File: config.mk
export PLATFORM = asap7
export DESIGN_NAME = exe_lat_pipe_flat
export DESIGN_NICKNAME = d
export VERILOG_FILES = /design/src/rtl/exe_lat_pipe_if.sv /design/src/rtl/exe_lat_pipe.sv /design/src/flat_wrapper.sv
export SDC_FILE = /design/constraint.sdc
export NUM_CORES = 1
export LEC_CHECK = 0
export ABC_AREA = 1
export BUFFER_PORTS_ARGS = -buffer_cell BUFx2_ASAP7_75t_R
export CAP_MARGIN = 15
export CORE_MARGIN = 2.5
export CORE_UTILIZATION = 55
export CORNER = BC
export DETAILED_ROUTE_END_ITERATION = 12
export PLACE_DENSITY = 0.86
export SLEW_MARGIN = 20
export SYNTH_ARGS = -nofsm -noshare
export SYNTH_HDL_FRONTEND = slang
export SYNTH_SLANG_ARGS = --single-unit
File: constraint.sdc
# times in ps, capacitances in fF
create_clock -name clk_i -period 340 [get_ports clk_i]
set_clock_uncertainty 5 [all_clocks]
set_input_delay 34 -clock clk_i [delete_from_list [all_inputs] [get_ports clk_i]]
set_output_delay 34 -clock clk_i [all_outputs]
set_load 2 [all_outputs]
File: src/rtl/exe_lat_pipe_if.sv
// rtl/exe_lat_pipe_if.sv - issue, hazard-check and retire signals of the execute latency pipe
interface exe_lat_pipe_if #(
    parameter int DEPTH      = 4,
    parameter int PAYLOAD_W  = 32,
    parameter int REG_ADDR_W = 5,
    parameter int LAT_W      = $clog2(DEPTH + 1)
);
    logic                  issue_valid_i;
    logic                  issue_ready_o;
    logic [LAT_W-1:0]      issue_lat_i;
    logic [REG_ADDR_W-1:0] issue_rd_i;
    logic                  issue_we_i;
    logic [PAYLOAD_W-1:0]  issue_payload_i;
    logic                  illegal_lat_o;
    logic [REG_ADDR_W-1:0] chk_rs1_i;
    logic [REG_ADDR_W-1:0] chk_rs2_i;
    logic                  hazard_rs1_o;
    logic                  hazard_rs2_o;
    logic                  out_valid_o;
    logic                  out_ready_i;
    logic [REG_ADDR_W-1:0] out_rd_o;
    logic                  out_we_o;
    logic [PAYLOAD_W-1:0]  out_payload_o;
    logic [LAT_W-1:0]      occupancy_o;

    modport slave (
        input  issue_valid_i, issue_lat_i, issue_rd_i, issue_we_i, issue_payload_i,
        input  chk_rs1_i, chk_rs2_i, out_ready_i,
        output issue_ready_o, illegal_lat_o, hazard_rs1_o, hazard_rs2_o,
        output out_valid_o, out_rd_o, out_we_o, out_payload_o, occupancy_o
    );

    modport master (
        output issue_valid_i, issue_lat_i, issue_rd_i, issue_we_i, issue_payload_i,
        output chk_rs1_i, chk_rs2_i, out_ready_i,
        input  issue_ready_o, illegal_lat_o, hazard_rs1_o, hazard_rs2_o,
        input  out_valid_o, out_rd_o, out_we_o, out_payload_o, occupancy_o
    );
endinterface

File: src/rtl/exe_lat_pipe.sv
// rtl/exe_lat_pipe.sv - fixed-slot retire pipe placing each op so it retires LAT cycles after issue
module exe_lat_pipe #(
    parameter int DEPTH      = 4,
    parameter int PAYLOAD_W  = 32,
    parameter int REG_ADDR_W = 5
) (
    input  logic          clk_i,
    input  logic          rst_i,
    input  logic          flush_i,
    exe_lat_pipe_if.slave bus
);
    localparam int LAT_W = $clog2(DEPTH + 1);

    logic [DEPTH-1:0]      slot_valid;
    logic [REG_ADDR_W-1:0] slot_rd      [DEPTH];
    logic                  slot_we      [DEPTH];
    logic [PAYLOAD_W-1:0]  slot_payload [DEPTH];
    logic [LAT_W-1:0]      occ;

    logic lat_ok;
    logic coll;
    logic adv;
    logic fire;
    logic out_valid;
    logic retire;
    logic haz1;
    logic haz2;

    // Slot i holds an op that still needs DEPTH-1-i shifts; a target slot collides
    // when the op one slot upstream is about to shift into it.
    always_comb begin
        lat_ok = (bus.issue_lat_i != '0) && (bus.issue_lat_i <= LAT_W'(DEPTH));
        coll   = 1'b0;
        for (int i = 0; i < DEPTH - 1; i++) begin
            if (slot_valid[i] && (bus.issue_lat_i == LAT_W'(DEPTH - 1 - i))) begin
                coll = 1'b1;
            end
        end
        coll = coll & lat_ok;
    end

    assign adv       = ~slot_valid[DEPTH-1] | bus.out_ready_i;
    assign fire      = bus.issue_valid_i & lat_ok & adv & ~coll & ~flush_i & ~rst_i;
    assign out_valid = slot_valid[DEPTH-1] & ~flush_i;
    assign retire    = out_valid & bus.out_ready_i;

    always_comb begin
        haz1 = 1'b0;
        haz2 = 1'b0;
        for (int i = 0; i < DEPTH; i++) begin
            if (slot_valid[i] && slot_we[i] && (slot_rd[i] == bus.chk_rs1_i)) haz1 = 1'b1;
            if (slot_valid[i] && slot_we[i] && (slot_rd[i] == bus.chk_rs2_i)) haz2 = 1'b1;
        end
        haz1 = haz1 & (bus.chk_rs1_i != '0);
        haz2 = haz2 & (bus.chk_rs2_i != '0);
    end

    assign bus.issue_ready_o = fire;
    assign bus.illegal_lat_o = bus.issue_valid_i & ~lat_ok;
    assign bus.hazard_rs1_o  = haz1;
    assign bus.hazard_rs2_o  = haz2;
    assign bus.out_valid_o   = out_valid;
    assign bus.out_rd_o      = slot_rd[DEPTH-1];
    assign bus.out_we_o      = slot_we[DEPTH-1];
    assign bus.out_payload_o = slot_payload[DEPTH-1];
    assign bus.occupancy_o   = occ;

    always_ff @(posedge clk_i) begin
        if (rst_i || flush_i) begin
            slot_valid <= '0;
            occ        <= '0;
        end else if (adv) begin
            for (int i = 1; i < DEPTH; i++) begin
                slot_valid[i]   <= slot_valid[i-1];
                slot_rd[i]      <= slot_rd[i-1];
                slot_we[i]      <= slot_we[i-1];
                slot_payload[i] <= slot_payload[i-1];
            end
            slot_valid[0] <= 1'b0;
            // The issued op lands after the shift, overriding whatever moved in.
            for (int i = 0; i < DEPTH; i++) begin
                if (fire && (bus.issue_lat_i == LAT_W'(DEPTH - i))) begin
                    slot_valid[i]   <= 1'b1;
                    slot_rd[i]      <= bus.issue_rd_i;
                    slot_we[i]      <= bus.issue_we_i;
                    slot_payload[i] <= bus.issue_payload_i;
                end
            end
            occ <= occ + LAT_W'(fire) - LAT_W'(retire);
        end
    end
endmodule

File: src/flat_wrapper.sv
// flat-port wrapper written by rule: the top's interface ports become plain ports
module exe_lat_pipe_flat 
#(
    parameter int DEPTH      = 4,
    parameter int PAYLOAD_W  = 32,
    parameter int REG_ADDR_W = 5
)
  (clk_i, rst_i, flush_i, bus_issue_valid_i, bus_issue_lat_i, bus_issue_rd_i, bus_issue_we_i, bus_issue_payload_i, bus_chk_rs1_i, bus_chk_rs2_i, bus_out_ready_i, bus_issue_ready_o, bus_illegal_lat_o, bus_hazard_rs1_o, bus_hazard_rs2_o, bus_out_valid_o, bus_out_rd_o, bus_out_we_o, bus_out_payload_o, bus_occupancy_o);
  exe_lat_pipe_if #(.DEPTH(DEPTH), .PAYLOAD_W(PAYLOAD_W), .REG_ADDR_W(REG_ADDR_W)) bus_i ();
  input  logic clk_i;
  input  logic rst_i;
  input  logic flush_i;
  input wire logic [$bits(bus_i.issue_valid_i)-1:0] bus_issue_valid_i;
  input wire logic [$bits(bus_i.issue_lat_i)-1:0] bus_issue_lat_i;
  input wire logic [$bits(bus_i.issue_rd_i)-1:0] bus_issue_rd_i;
  input wire logic [$bits(bus_i.issue_we_i)-1:0] bus_issue_we_i;
  input wire logic [$bits(bus_i.issue_payload_i)-1:0] bus_issue_payload_i;
  input wire logic [$bits(bus_i.chk_rs1_i)-1:0] bus_chk_rs1_i;
  input wire logic [$bits(bus_i.chk_rs2_i)-1:0] bus_chk_rs2_i;
  input wire logic [$bits(bus_i.out_ready_i)-1:0] bus_out_ready_i;
  output wire logic [$bits(bus_i.issue_ready_o)-1:0] bus_issue_ready_o;
  output wire logic [$bits(bus_i.illegal_lat_o)-1:0] bus_illegal_lat_o;
  output wire logic [$bits(bus_i.hazard_rs1_o)-1:0] bus_hazard_rs1_o;
  output wire logic [$bits(bus_i.hazard_rs2_o)-1:0] bus_hazard_rs2_o;
  output wire logic [$bits(bus_i.out_valid_o)-1:0] bus_out_valid_o;
  output wire logic [$bits(bus_i.out_rd_o)-1:0] bus_out_rd_o;
  output wire logic [$bits(bus_i.out_we_o)-1:0] bus_out_we_o;
  output wire logic [$bits(bus_i.out_payload_o)-1:0] bus_out_payload_o;
  output wire logic [$bits(bus_i.occupancy_o)-1:0] bus_occupancy_o;
  assign bus_i.issue_valid_i = bus_issue_valid_i;
  assign bus_i.issue_lat_i = bus_issue_lat_i;
  assign bus_i.issue_rd_i = bus_issue_rd_i;
  assign bus_i.issue_we_i = bus_issue_we_i;
  assign bus_i.issue_payload_i = bus_issue_payload_i;
  assign bus_i.chk_rs1_i = bus_chk_rs1_i;
  assign bus_i.chk_rs2_i = bus_chk_rs2_i;
  assign bus_i.out_ready_i = bus_out_ready_i;
  assign bus_issue_ready_o = bus_i.issue_ready_o;
  assign bus_illegal_lat_o = bus_i.illegal_lat_o;
  assign bus_hazard_rs1_o = bus_i.hazard_rs1_o;
  assign bus_hazard_rs2_o = bus_i.hazard_rs2_o;
  assign bus_out_valid_o = bus_i.out_valid_o;
  assign bus_out_rd_o = bus_i.out_rd_o;
  assign bus_out_we_o = bus_i.out_we_o;
  assign bus_out_payload_o = bus_i.out_payload_o;
  assign bus_occupancy_o = bus_i.occupancy_o;
  exe_lat_pipe #(.DEPTH(DEPTH), .PAYLOAD_W(PAYLOAD_W), .REG_ADDR_W(REG_ADDR_W)) u_core (.clk_i(clk_i), .rst_i(rst_i), .flush_i(flush_i), .bus(bus_i));
endmodule
==> out/qor.txt, run 1 <==
Status -> complete, no violations
First-pass GRT wire length -> 4210 um
Hold path startpoint -> flush_i
Root Buffer -> BUFx4
Req. time, crit path -> 301 ps
TritonCTS buffer count -> 17
Seq cells post-synth -> 159
Critical path class -> flip-flop to output port
Seq/Total Area, Yosys -> 35.4%
RSZ-0062 raised after global routing -> no
Slew @ Worst Pin -> 228 ps
CTS H-tree depth -> 4
R2r worst-path depth -> 9
Worst flop-to-flop path endpoint -> u_core.slot_payload[0][16]$_DFFE_PP_
MaxCap Viol Count -> 0
Number of I/O pins -> 102
Fin. max-slew vios -> 0
Worst setup SP type -> flip-flop
Final setup vio count -> 0
Period minus WS final -> 272 ps
Routed vias/inst -> 6.83
Hold path cells -> 3
Sink Count -> 159
Largest net degree at the start of global routing -> 97
Worst path top cell family by delay -> simple AND/OR/NAND/NOR gates
Residual DRC -> 0
Worst path max stage delay -> 50 ps
Tightest Hold Check Type -> input port to flip-flop
Period utilisation layout -> 80.0%
Vias in the first global route -> 8666
Post-Syn Area -> 131 sq um
Drt first pass iters -> 4
DP HPWL -> 1740 um
Hold EP -> u_core.slot_valid[3]$_SDFFE_PP0P_
Worst rel slew slack -> 28.6%
Hold Vio Cnt, Final -> 0
CP Buf/Inv Count -> 2
M3 wire length -> 1230 um
Vias -> 9056
CP arrival -> 233 ps
VDD IR max -> 5.44 mV
PostCTS Resize Cnt -> 0
Clock slew at reported path FFs -> 13 ps
Synth async-reset ratio -> 0%
Syn Inst Count -> 1092
Clock Latency Late Sink -> 63 ps
# diodes -> 0
Port Buffers -> 101
RR Startpoint -> u_core.slot_valid[3]$_SDFFE_PP0P_
Finished Core Util -> 63.3%
CTS Hold Buffers Added -> 74
Die W -> 20.4 um
Pwr Density -> 16400 mW/mm^2
Placed Area -> 136 sq um
Most used DFF post-synth -> DFFHQNx1
Fin area -> 147 sq um
CTS tree -> done
Layout Nets -> 1258
R2R setup slack -> 79 ps
DR WL/cell -> 1.94 um
Post-synth top cells -> OAI21x1, INVx1, DFFHQNx1
Leakage -> 83.9 nW
M4 wire len -> 289 um
TNS Setup -> 0 ps
Crit. End Element -> output port
Final wirelength -> 2570 um
Core Box Area -> 233 sq um
CP most frequent cell -> NOR2x2
Synth area leaders -> DFFHQNx1, OAI21x1, NOR2x1
CP Cell Sequence -> NOR2x2 -> INVx4 -> AND3x1 -> NAND2x2 -> NOR2x2 -> BUFx2
Cell with the most instances after synthesis -> OAI21x1
Cell variety after synth -> 35
M2 wire length -> 983 um
Die area -> 418 sq um
Placed Instances -> 1220
CP Max Fanout -> 6
Routed Antenna Nets -> 0
Clk buf depth -> 2
Area fraction of the dominant cell type after synthesis -> 35.4%
Syn. warnings -> 1
Die Y -> 20.4 um
Non-Filler Instances -> 1326
Postcts setup bufs -> 0
Hold Slack -> 1.05 ps
Grt ovf -> 0
Mapped Avg Cell Area -> 0.120 sq um
DRT iter0 DRCs -> 210
Rows -> 56
Initial Util -> 56.3%
Syn_nets -> 1149
Routability Congestion -> 0.547
Tot GR Track Use -> 7.58%
Synth area leader -> DFFHQNx1
Ratio of cells with drive above 1 in the final layout -> 27.8%
Synth-to-Final Area Change -> 12.3%
Crit-path slowest cell -> DFFHQNx1
FMAX -> 3.67 GHz
## final cells by class
cell class,instances,area (sq um)
fill,1216,85.4
multi-input combinational,661,69.4
sequential,159,46.4
timing repair buffer,190,14.4
inverter,172,7.63
clock buffer,24,5.54
tap,112,3.27
clock inverter,8,0.685
## how the worst max path moves through the flow
stage / startpoint / end / slack (ps) / depth (start not counted)
finish: u_core.slot_valid[3]$_SDFFE_PP0P_ / bus_issue_ready_o / 68 / 6
global route: u_core.slot_valid[3]$_SDFFE_PP0P_ / bus_issue_ready_o / 59 / 6
CTS: u_core.slot_valid[3]$_SDFFE_PP0P_ / bus_issue_ready_o / 69 / 6
detailed placement: flush_i / u_core.bus.occupancy_o[2]$_SDFFE_PP0P_ / 65 / 13
global placement: flush_i / u_core.bus.occupancy_o[2]$_SDFFE_PP0P_ / 67 / 13
floorplan: u_core.slot_valid[3]$_SDFFE_PP0P_ / u_core.bus.occupancy_o[2]$_SDFFE_PP0P_ / 87 / 11
## placed cells by master (no fill, tap or decap), types with 2 or more instances in the layout
master / count
OAI21x1: 177
BUFx2: 176
INVx1: 168
DFFHQNx1: 159
NOR2x1: 138
AO21x1: 109
NAND2x1: 58
OA21x2: 40
XOR2x2: 28
AOI21x1: 22
AND2x2: 20
BUFx10: 16
AND3x1: 13
AOI22x1: 11
BUFx3: 10
OR2x2: 8
INVx3: 6
NOR2x2: 5
AO22x1: 5
BUFx6f: 5
NAND2x2: 4
NAND3x1: 4
NOR3x1: 4
BUFx24: 4
AND4x1: 3
INVx2: 2
OAI22x1: 2
OR4x1: 2
NOR3x2: 2
INVx5: 2
## power by group
part           internal (W)  switching (W)  leakage [nW]
registers          0.000934      0.0000973          24.0
logic              0.000310       0.000306          54.0
clock network      0.000478       0.000293          5.90
total               0.00172       0.000696          83.9
## registers in the layout (all words and copies together) (netlist names)
name	cells
u_core.bus.occupancy_o	3
u_core.slot_payload	128
u_core.slot_we	4
u_core.slot_valid	4
u_core.slot_rd	20
## logic make-up after synthesis
logic type | synth area share [%]
compound gates | 30.3
buf+inv | 11.9
simple gates | 18.7
flops | 35.4
xor+xnor | 3.55
fa+ha+maj | 0.156
## worst reg2reg max path: cells and delay by family, from the launching register on
family                 cells  stage delay (ps)
and+or+nand+nor            6              135
DFF                        1               50
buffers and inverters      2               45
AOI/OAI and AO/OA          1               17
## through the flow
| step | total power [W] | worst slack, ps |
|---|---|---|
| finish | 0.00242 | 67.8 |
| detailed placement | 0.00165 | 64.7 |
| global route | 0.00248 | 58.9 |
| global placement | 0.00164 | 67.2 |
| CTS | 0.00242 | 68.7 |
| floorplan | 0.00156 | 87.1 |
## per-layer routing
| layer | track usage (%) | vias to the layer above | part of all wire, % |
|---|---|---|---|
| M7 | 0 | - | 0 |
| M6 | 0 | 0 | 0 |
| M5 | 1.54 | 0 | 2.5 |
| M4 | 2.91 | 62 | 11 |
| M3 | 15.1 | 508 | 48 |
| M2 | 17.3 | 4832 | 38 |
| M1 | - | 3654 | - |
Power figures use the tool's default switching activity.
==> inputs of run 2 (changes only) <==
--- a/config.mk
+++ b/config.mk
@@ -5,14 +5,14 @@
 export SDC_FILE = /design/constraint.sdc
 export NUM_CORES = 1
 export LEC_CHECK = 0
-export ABC_AREA = 1
+export ABC_AREA = 0
 export BUFFER_PORTS_ARGS = -buffer_cell BUFx2_ASAP7_75t_R
 export CAP_MARGIN = 15
 export CORE_MARGIN = 2.5
-export CORE_UTILIZATION = 55
+export CORE_UTILIZATION = 54
 export CORNER = BC
 export DETAILED_ROUTE_END_ITERATION = 12
-export PLACE_DENSITY = 0.86
+export PLACE_DENSITY = 0.88
 export SLEW_MARGIN = 20
 export SYNTH_ARGS = -nofsm -noshare
 export SYNTH_HDL_FRONTEND = slang
==> constraint.sdc (replaced) <==
# times in ps, capacitances in fF
create_clock -name clk_i -period 228 [get_ports clk_i]
set_clock_uncertainty 5 [all_clocks]
set_input_delay 22.8 -clock clk_i [delete_from_list [all_inputs] [get_ports clk_i]]
set_output_delay 22.8 -clock clk_i [all_outputs]
set_load 2 [all_outputs]
==> run 2 against run 1 <==
  * The run now ends with setup timing unresolved
  * Flip-flop and latch count unchanged
  * Critical path depth did not move
  * Utilization is 4.5 points higher
  * Total power rose by 64%
  * Final area down 0.39%
  * Sequential power is 65% higher
  * Worst hold slack improved by 1.1 ps
  * Global-route usage grew 0.98 points
  * Die area fell by 5.3%
  * Cell count is 5.4% lower
  * Routed wire length is 11% higher
  * Sequential share of layout area rose by 0.14 points
  * Critical path type unchanged
  * Critical endpoint is now bus_hazard_rs1_o
==> out/qor.txt, run 2 <==
Status -> complete, but fails checks
Failing checks -> setup timing
Final wirelength -> 2840 um
DP HPWL -> 1810 um
RR Startpoint -> u_core.slot_valid[3]$_SDFFE_PP0P_
TNS Setup -> -73.1 ps
Initial Util -> 55.3%
Ratio of cells with drive above 1 in the final layout -> 45.8%
Leakage -> 94.6 nW
Crit. End Element -> output port
Tot GR Track Use -> 8.56%
CTS tree -> done
XOR/XNOR Fraction of Synth Area -> 4.55%
Seq cells post-synth -> 159
Routed vias/inst -> 7.40
Top Layer Used -> M5
Int Power -> 0.00288 W
RSZ-0062 raised after global routing -> yes
Critical path class -> flip-flop to output port
Routability Congestion -> 0.544
Grt ovf -> 0
Die area -> 396 sq um
Die Y -> 19.9 um
R2R setup slack -> -5 ps
Most frequent cells in the layout -> BUFx2, DFFHQNx1, INVx1, NAND2x1, NOR2x1
CP most frequent cell -> OR4x1
Fin. max-slew vios -> 0
Clk buf depth -> 2
Post-synthesis adder-cell area fraction -> 0.171%
Sink Count -> 159
Reg area -> 46.4 sq um
VDD IR max -> 8.65 mV
Clock slew at reported path FFs -> 14 ps
M4 wire len -> 374 um
Area fraction of the dominant cell type after synthesis -> 38.7%
Rows -> 54
Vias -> 9282
Period utilisation layout -> 111%
Finished Core Util -> 67.8%
Pwr Density -> 27100 mW/mm^2
Logic pwr share -> 27.5%
Synth async-reset ratio -> 0%
Die W -> 19.9 um
# diodes -> 0
CP arrival -> 226 ps
Synth area leader -> DFFHQNx1
Worst setup SP type -> flip-flop
Post-synth top cells -> DFFHQNx1, BUFx2, NAND2x1
First-pass GRT wire length -> 4420 um
Hold EP -> u_core.slot_payload[0][42]$_DFFE_PP_
Layout Nets -> 1192
Syn. warnings -> 1
Max FFs per register -> 128
Area of the multi-input gates -> 62.1 sq um
CP Max Fanout -> 2
Worst Slack Setup Final -> -25.8 ps
Period minus WS final -> 254 ps
Synth-to-Final Area Change -> 22.5%
Post-Syn Area -> 120 sq um
Fillcell total -> 947
Routed Antenna Nets -> 0
Tightest Hold Check Type -> input port to flip-flop
Most used DFF post-synth -> DFFHQNx1
FMAX -> 3.94 GHz
CP Buf/Inv Count -> 1
Drt first pass iters -> 4
R2r worst-path depth -> 9
Hold path cells -> 4
Simple-Gate Fraction of Synth Area -> 21.2%
Hold path startpoint -> bus_issue_payload_i[10]
Vias in the first global route -> 8594
Req. time, crit path -> 200 ps
Root Buffer -> BUFx4
Worst rel slew slack -> 64.5%
Residual DRC -> 0
Worst path top cell family by delay -> simple AND/OR/NAND/NOR gates
Crit-path slowest cell -> DFFHQNx1
Switching portion of total power -> 27.5%
Worst flop-to-flop path endpoint -> u_core.bus.occupancy_o[2]$_SDFFE_PP0P_
Total power -> 0.00397 W
Fraction of the mapped netlist area in compound gates -> 25.8%
Cell with the most instances after synthesis -> DFFHQNx1
Port Buffers -> 101
Cell variety after synth -> 35
CTS H-tree depth -> 4
Syn_nets -> 969
Final setup vio count -> 9
Slew @ Worst Pin -> 114 ps
Worst path max stage delay -> 44 ps
Mapped Avg Cell Area -> 0.131 sq um
DR WL/cell -> 2.26 um
Top Registers -> u_core.slot_payload (128), u_core.slot_rd (20)
Hold Vio Cnt, Final -> 0
Largest family of logic cells by synthesized area -> compound AO/OA/AOI/OAI gates
Most common cell after layout, fill and taps aside -> BUFx2
Reg with most FFs -> u_core.slot_payload
Number of I/O pins -> 102
M2 wire length -> 968 um
Syn Inst Count -> 912
Clock Latency Late Sink -> 63 ps
TritonCTS buffer count -> 17
M3 wire length -> 1410 um
Largest net degree at the start of global routing -> 51
Synth area leaders -> DFFHQNx1, BUFx2, NAND2x1
MaxCap Viol Count -> 0
Seq/Total Area, Yosys -> 38.7%
Sequential share of power -> 42.9%
DRT iter0 DRCs -> 254
Clock power frac -> 29.6%
NetSw -> 0.00109 W
Core Box Area -> 217 sq um
CP Cell Sequence -> XNOR2x2 -> OR4x1 -> OR4x1 -> NAND2x1 -> OA21x2 -> BUFx6f
[run 2: cell types whose count changed after synthesis, sizes merged, moves of 17 or more]
cell   change
OAI21    -174
INV       -93
OR3       +20
XOR2      -17
OR2       +36
OR4       +38
NAND2     +18
OA211     +41
AO21      -56
XNOR2     +22
NOR2      -78
AOI22     +34
[run 2: final cells by class]
| class | instances | share of cell area [%] |
|---|---|---|
| Clock inverter | 6 | 0.547 |
| Timing Repair Buffer | 310 | 17.1 |
| Multi-Input combinational cell | 568 | 42.3 |
| Tap cell | 108 | 2.15 |
| Inverter | 79 | 2.36 |
| Sequential cell | 159 | 31.6 |
| Clock buffer | 25 | 3.91 |
[run 2: repair_timing]
| action | CTS | global route |
|---|---|---|
| resized for setup | 9 | 9 |
| gates cloned | 0 | 1 |
| endpoints found under the setup margin | 11 | 12 |
| setup buffers | 6 | 5 |
| endpoints found under the hold margin | 155 | 3 |
| pin swaps | 12 | 17 |
| hold buffers | 133 | 3 |
[run 2: cells by family after synthesis]
| logic type | count (synthesis) |
|---|---|
| flops | 159 |
| simple gates | 278 |
| buf+inv | 185 |
| xor+xnor | 34 |
| compound gates | 255 |
| fa+ha+maj | 1 |
[run 2: worst max path at each step]
stage / start / endpoint / slack (ps) / depth (start not counted)
2_1_floorplan: u_core.slot_valid[3]$_SDFFE_PP0P_ / u_core.bus.occupancy_o[2]$_SDFFE_PP0P_ / -36 / 10
3_3_place_gp: bus_issue_lat_i[1] / u_core.bus.occupancy_o[2]$_SDFFE_PP0P_ / -9 / 10
3_5_place_dp: bus_issue_lat_i[1] / u_core.bus.occupancy_o[2]$_SDFFE_PP0P_ / -14 / 10
4_1_cts: u_core.slot_rd[1][1]$_DFFE_PP_ / bus_hazard_rs1_o / -29 / 6
5_1_grt: u_core.slot_rd[0][0]$_DFFE_PP_ / bus_hazard_rs1_o / -33 / 6
6_report: u_core.slot_rd[1][1]$_DFFE_PP_ / bus_hazard_rs1_o / -26 / 6
[run 2: stage by stage]
stage / hold WS, ps / area [sq um] / setup WS (ps) / std cells
6_report: 2.15 / 147 / -25.8 / 1255
5_1_grt: -0.142 / 147 / -33.2 / 1255
4_1_cts: 0.176 / 145 / -28.6 / 1246
3_5_place_dp: 30.1 / 129 / -13.9 / 1076
3_3_place_gp: 29.6 / 129 / -8.97 / 1076
2_1_floorplan: 20.4 / 120 / -35.5 / 912
[run 2: worst min-delay path: stages]
cell and delay (ps):
BUFx2 10, BUFx2 12, OR4x1 10, OA211x2 16
[run 2: routing by layer]
layer,up-vias,track usage [%]
M1,3561,-
M2,4944,18.8
M3,695,17.7
M4,82,2.58
M5,0,2.44
M6,0,0
M7,-,0
[run 2: power groups by stage]
stage	clock (W)	sequential (W)	combinational, W
2_1_floorplan	0	0.00172	0.000797
3_3_place_gp	0	0.00173	0.000931
3_5_place_dp	0	0.00174	0.000942
4_1_cts	0.00118	0.00170	0.00108
5_1_grt	0.00121	0.00172	0.00114
6_report	0.00117	0.00170	0.00109
==> inputs of run 3 (changes only) <==
--- a/config.mk
+++ b/config.mk
@@ -12,7 +12,7 @@
 export CORE_UTILIZATION = 54
 export CORNER = BC
 export DETAILED_ROUTE_END_ITERATION = 12
-export PLACE_DENSITY = 0.88
+export PLACE_DENSITY = 0.79
 export SLEW_MARGIN = 20
 export SYNTH_ARGS = -nofsm -noshare
 export SYNTH_HDL_FRONTEND = slang
==> run 3 against run 2 <==
  * The run still ends with setup timing unresolved
  * Non-clock buffer count grew 6
  * Die area is the same
  * Via count shrank 2.3%
  * Utilization shrank 0.30 points
  * Critical path depth is the same
  * Routed wire length shrank 5.7%
  * Combinational power is essentially flat
  * Flip-flop and latch count is the same
  * Register-to-register slack lost 3 ps
  * First-iteration DRC count shrank 16%
  * Fmax grew 0.51%
  * Clock power shrank 15%
==> out/qor.txt, run 3 (synthesis gave the netlist of run 2 again) <==
Status -> complete, but fails checks
Failing checks -> setup timing
Top Registers -> u_core.slot_payload (128), u_core.slot_rd (20)
Worst rel slew slack -> 76.4%
Hold Vio Cnt, Final -> 0
Critical path class -> flip-flop to output port
Clock slew at reported path FFs -> 13 ps
CTS H-tree depth -> 4
Layout Nets -> 1198
Hold Slack -> 2.38 ps
Most frequent cells in the layout -> BUFx2, DFFHQNx1, INVx1, NAND2x1, NOR2x1
Root Buffer -> BUFx4
Routability Congestion -> 0.535
Clk buf depth -> 2
Max FFs per register -> 128
Crit-path slowest cell -> DFFHQNx1
FMAX -> 3.96 GHz
Residual DRC -> 0
Most common cell after layout, fill and taps aside -> BUFx2
Worst Slack Setup Final -> -24.5 ps
CTS tree -> done
Vias in the first global route -> 8454
RSZ-0062 raised after global routing -> yes
Tot GR Track Use -> 8.16%
Period minus WS final -> 253 ps
Leakage -> 93.4 nW
Die Y -> 19.9 um
Period utilisation layout -> 111%
Worst flop-to-flop path endpoint -> u_core.bus.occupancy_o[2]$_SDFFE_PP0P_
Critical path origin -> u_core.slot_rd[0][4]$_DFFE_PP_
Routed vias/inst -> 7.19
VDD IR max -> 8.06 mV
Sink Count -> 159
Crit. End Element -> output port
Hold EP -> u_core.slot_payload[0][33]$_DFFE_PP_
Initial Util -> 55.3%
Hold path cells -> 4
Die area -> 396 sq um
Hold path startpoint -> bus_issue_payload_i[1]
Req. time, crit path -> 200 ps
CP Cell Sequence -> XNOR2x2 -> OR4x1 -> OR4x1 -> NAND2x1 -> OA21x2 -> BUFx3
Largest net degree at the start of global routing -> 52
Clock Latency Late Sink -> 63 ps
Die W -> 19.9 um
Pwr Density -> 25900 mW/mm^2
R2R setup slack -> -8 ps
CP Max Fanout -> 2
Worst path max stage delay -> 41 ps
CP most frequent cell -> OR4x1
Worst setup SP type -> flip-flop
Rows -> 54
Finished Core Util -> 67.5%
Drt first pass iters -> 4
DR WL/cell -> 2.12 um
Number of I/O pins -> 102
CP arrival -> 225 ps
# diodes -> 0
Vias -> 9070
TNS Setup -> -63.7 ps
Slew @ Worst Pin -> 75.7 ps
Final wirelength -> 2680 um
Fin. max-slew vios -> 0
Routed Antenna Nets -> 0
Synth-to-Final Area Change -> 22.0%
DRT iter0 DRCs -> 213
Grt ovf -> 0
Tightest Hold Check Type -> input port to flip-flop
DP HPWL -> 1770 um
R2r worst-path depth -> 9
Final setup vio count -> 4
RR Startpoint -> u_core.slot_valid[3]$_SDFFE_PP0P_
Reg with most FFs -> u_core.slot_payload
Ratio of cells with drive above 1 in the final layout -> 46.1%
TritonCTS buffer count -> 17
First-pass GRT wire length -> 4220 um
Core Box Area -> 217 sq um
MaxCap Viol Count -> 0
Port Buffers -> 101
[run 3: power breakdown]
part | switching, W | internal [W] | leakage (nW)
clock network | 0.000421 | 0.000576 | 4.75
registers | 0.000209 | 0.00149 | 23.2
logic | 0.000428 | 0.000655 | 65.5
[run 3: how the worst max path moves through the flow]
stage	end	cells past startpoint
after floorplan	u_core.bus.occupancy_o[2]$_SDFFE_PP0P_	10
final	bus_hazard_rs1_o	6
after global routing	bus_hazard_rs1_o	6
after detailed placement	u_core.bus.occupancy_o[2]$_SDFFE_PP0P_	10
after CTS	bus_hazard_rs1_o	6
after global placement	u_core.bus.occupancy_o[2]$_SDFFE_PP0P_	10
[run 3: worst max-delay path, delay by kind of cell (launching register included)]
family / cells / cell delay [ps]
and+or+nand+nor: 3 / 64
xor gates and xnor gates: 1 / 27
DFF: 1 / 41
AOI/OAI and AO/OA: 1 / 17
buffers and inverters: 1 / 13
[run 3: timing repair]
| action | CTS | global route |
|---|---|---|
| hold buffers | 132 | 12 |
| hold endpoints to repair | 155 | 14 |
| gates resized for setup | 7 | 7 |
| gates cloned | 0 | 0 |
| setup buffers | 7 | 1 |
| pin swaps | 15 | 8 |
| setup endpoints to repair | 5 | 27 |
[run 3: metal layers]
layer | part of all wire [%] | vias to the layer above | GRT usage, % | wire length [um]
M6 | 0 | 0 | 0 | 0
M3 | 48 | 553 | 16.4 | 1280
M2 | 37 | 4867 | 18.0 | 980
M5 | 3.0 | 0 | 1.87 | 81
M7 | 0 | - | 0 | 0
M1 | - | 3574 | - | -
M4 | 12 | 76 | 3.23 | 334
[run 3: final cells by class]
type	count	area, sq um
Timing Repair Buffer	316	25.8
Sequential cell	159	46.4
Inverter	79	3.46
Clock buffer	25	4.64
Multi-Input combinational cell	568	62.1
Tap cell	108	3.15
Clock inverter	7	0.569
Fill cell	1062	70.5
[run 3: stage by stage]
step	instance area (sq um)	total power, W	worst slack, ps	cells
after floorplan	120	0.00252	-35.5	912
after global placement	129	0.00267	-9.18	1078
after detailed placement	129	0.00268	-13.4	1078
after CTS	145	0.00377	-26.1	1249
after global routing	146	0.00388	-31.7	1262
final	146	0.00378	-24.5	1262
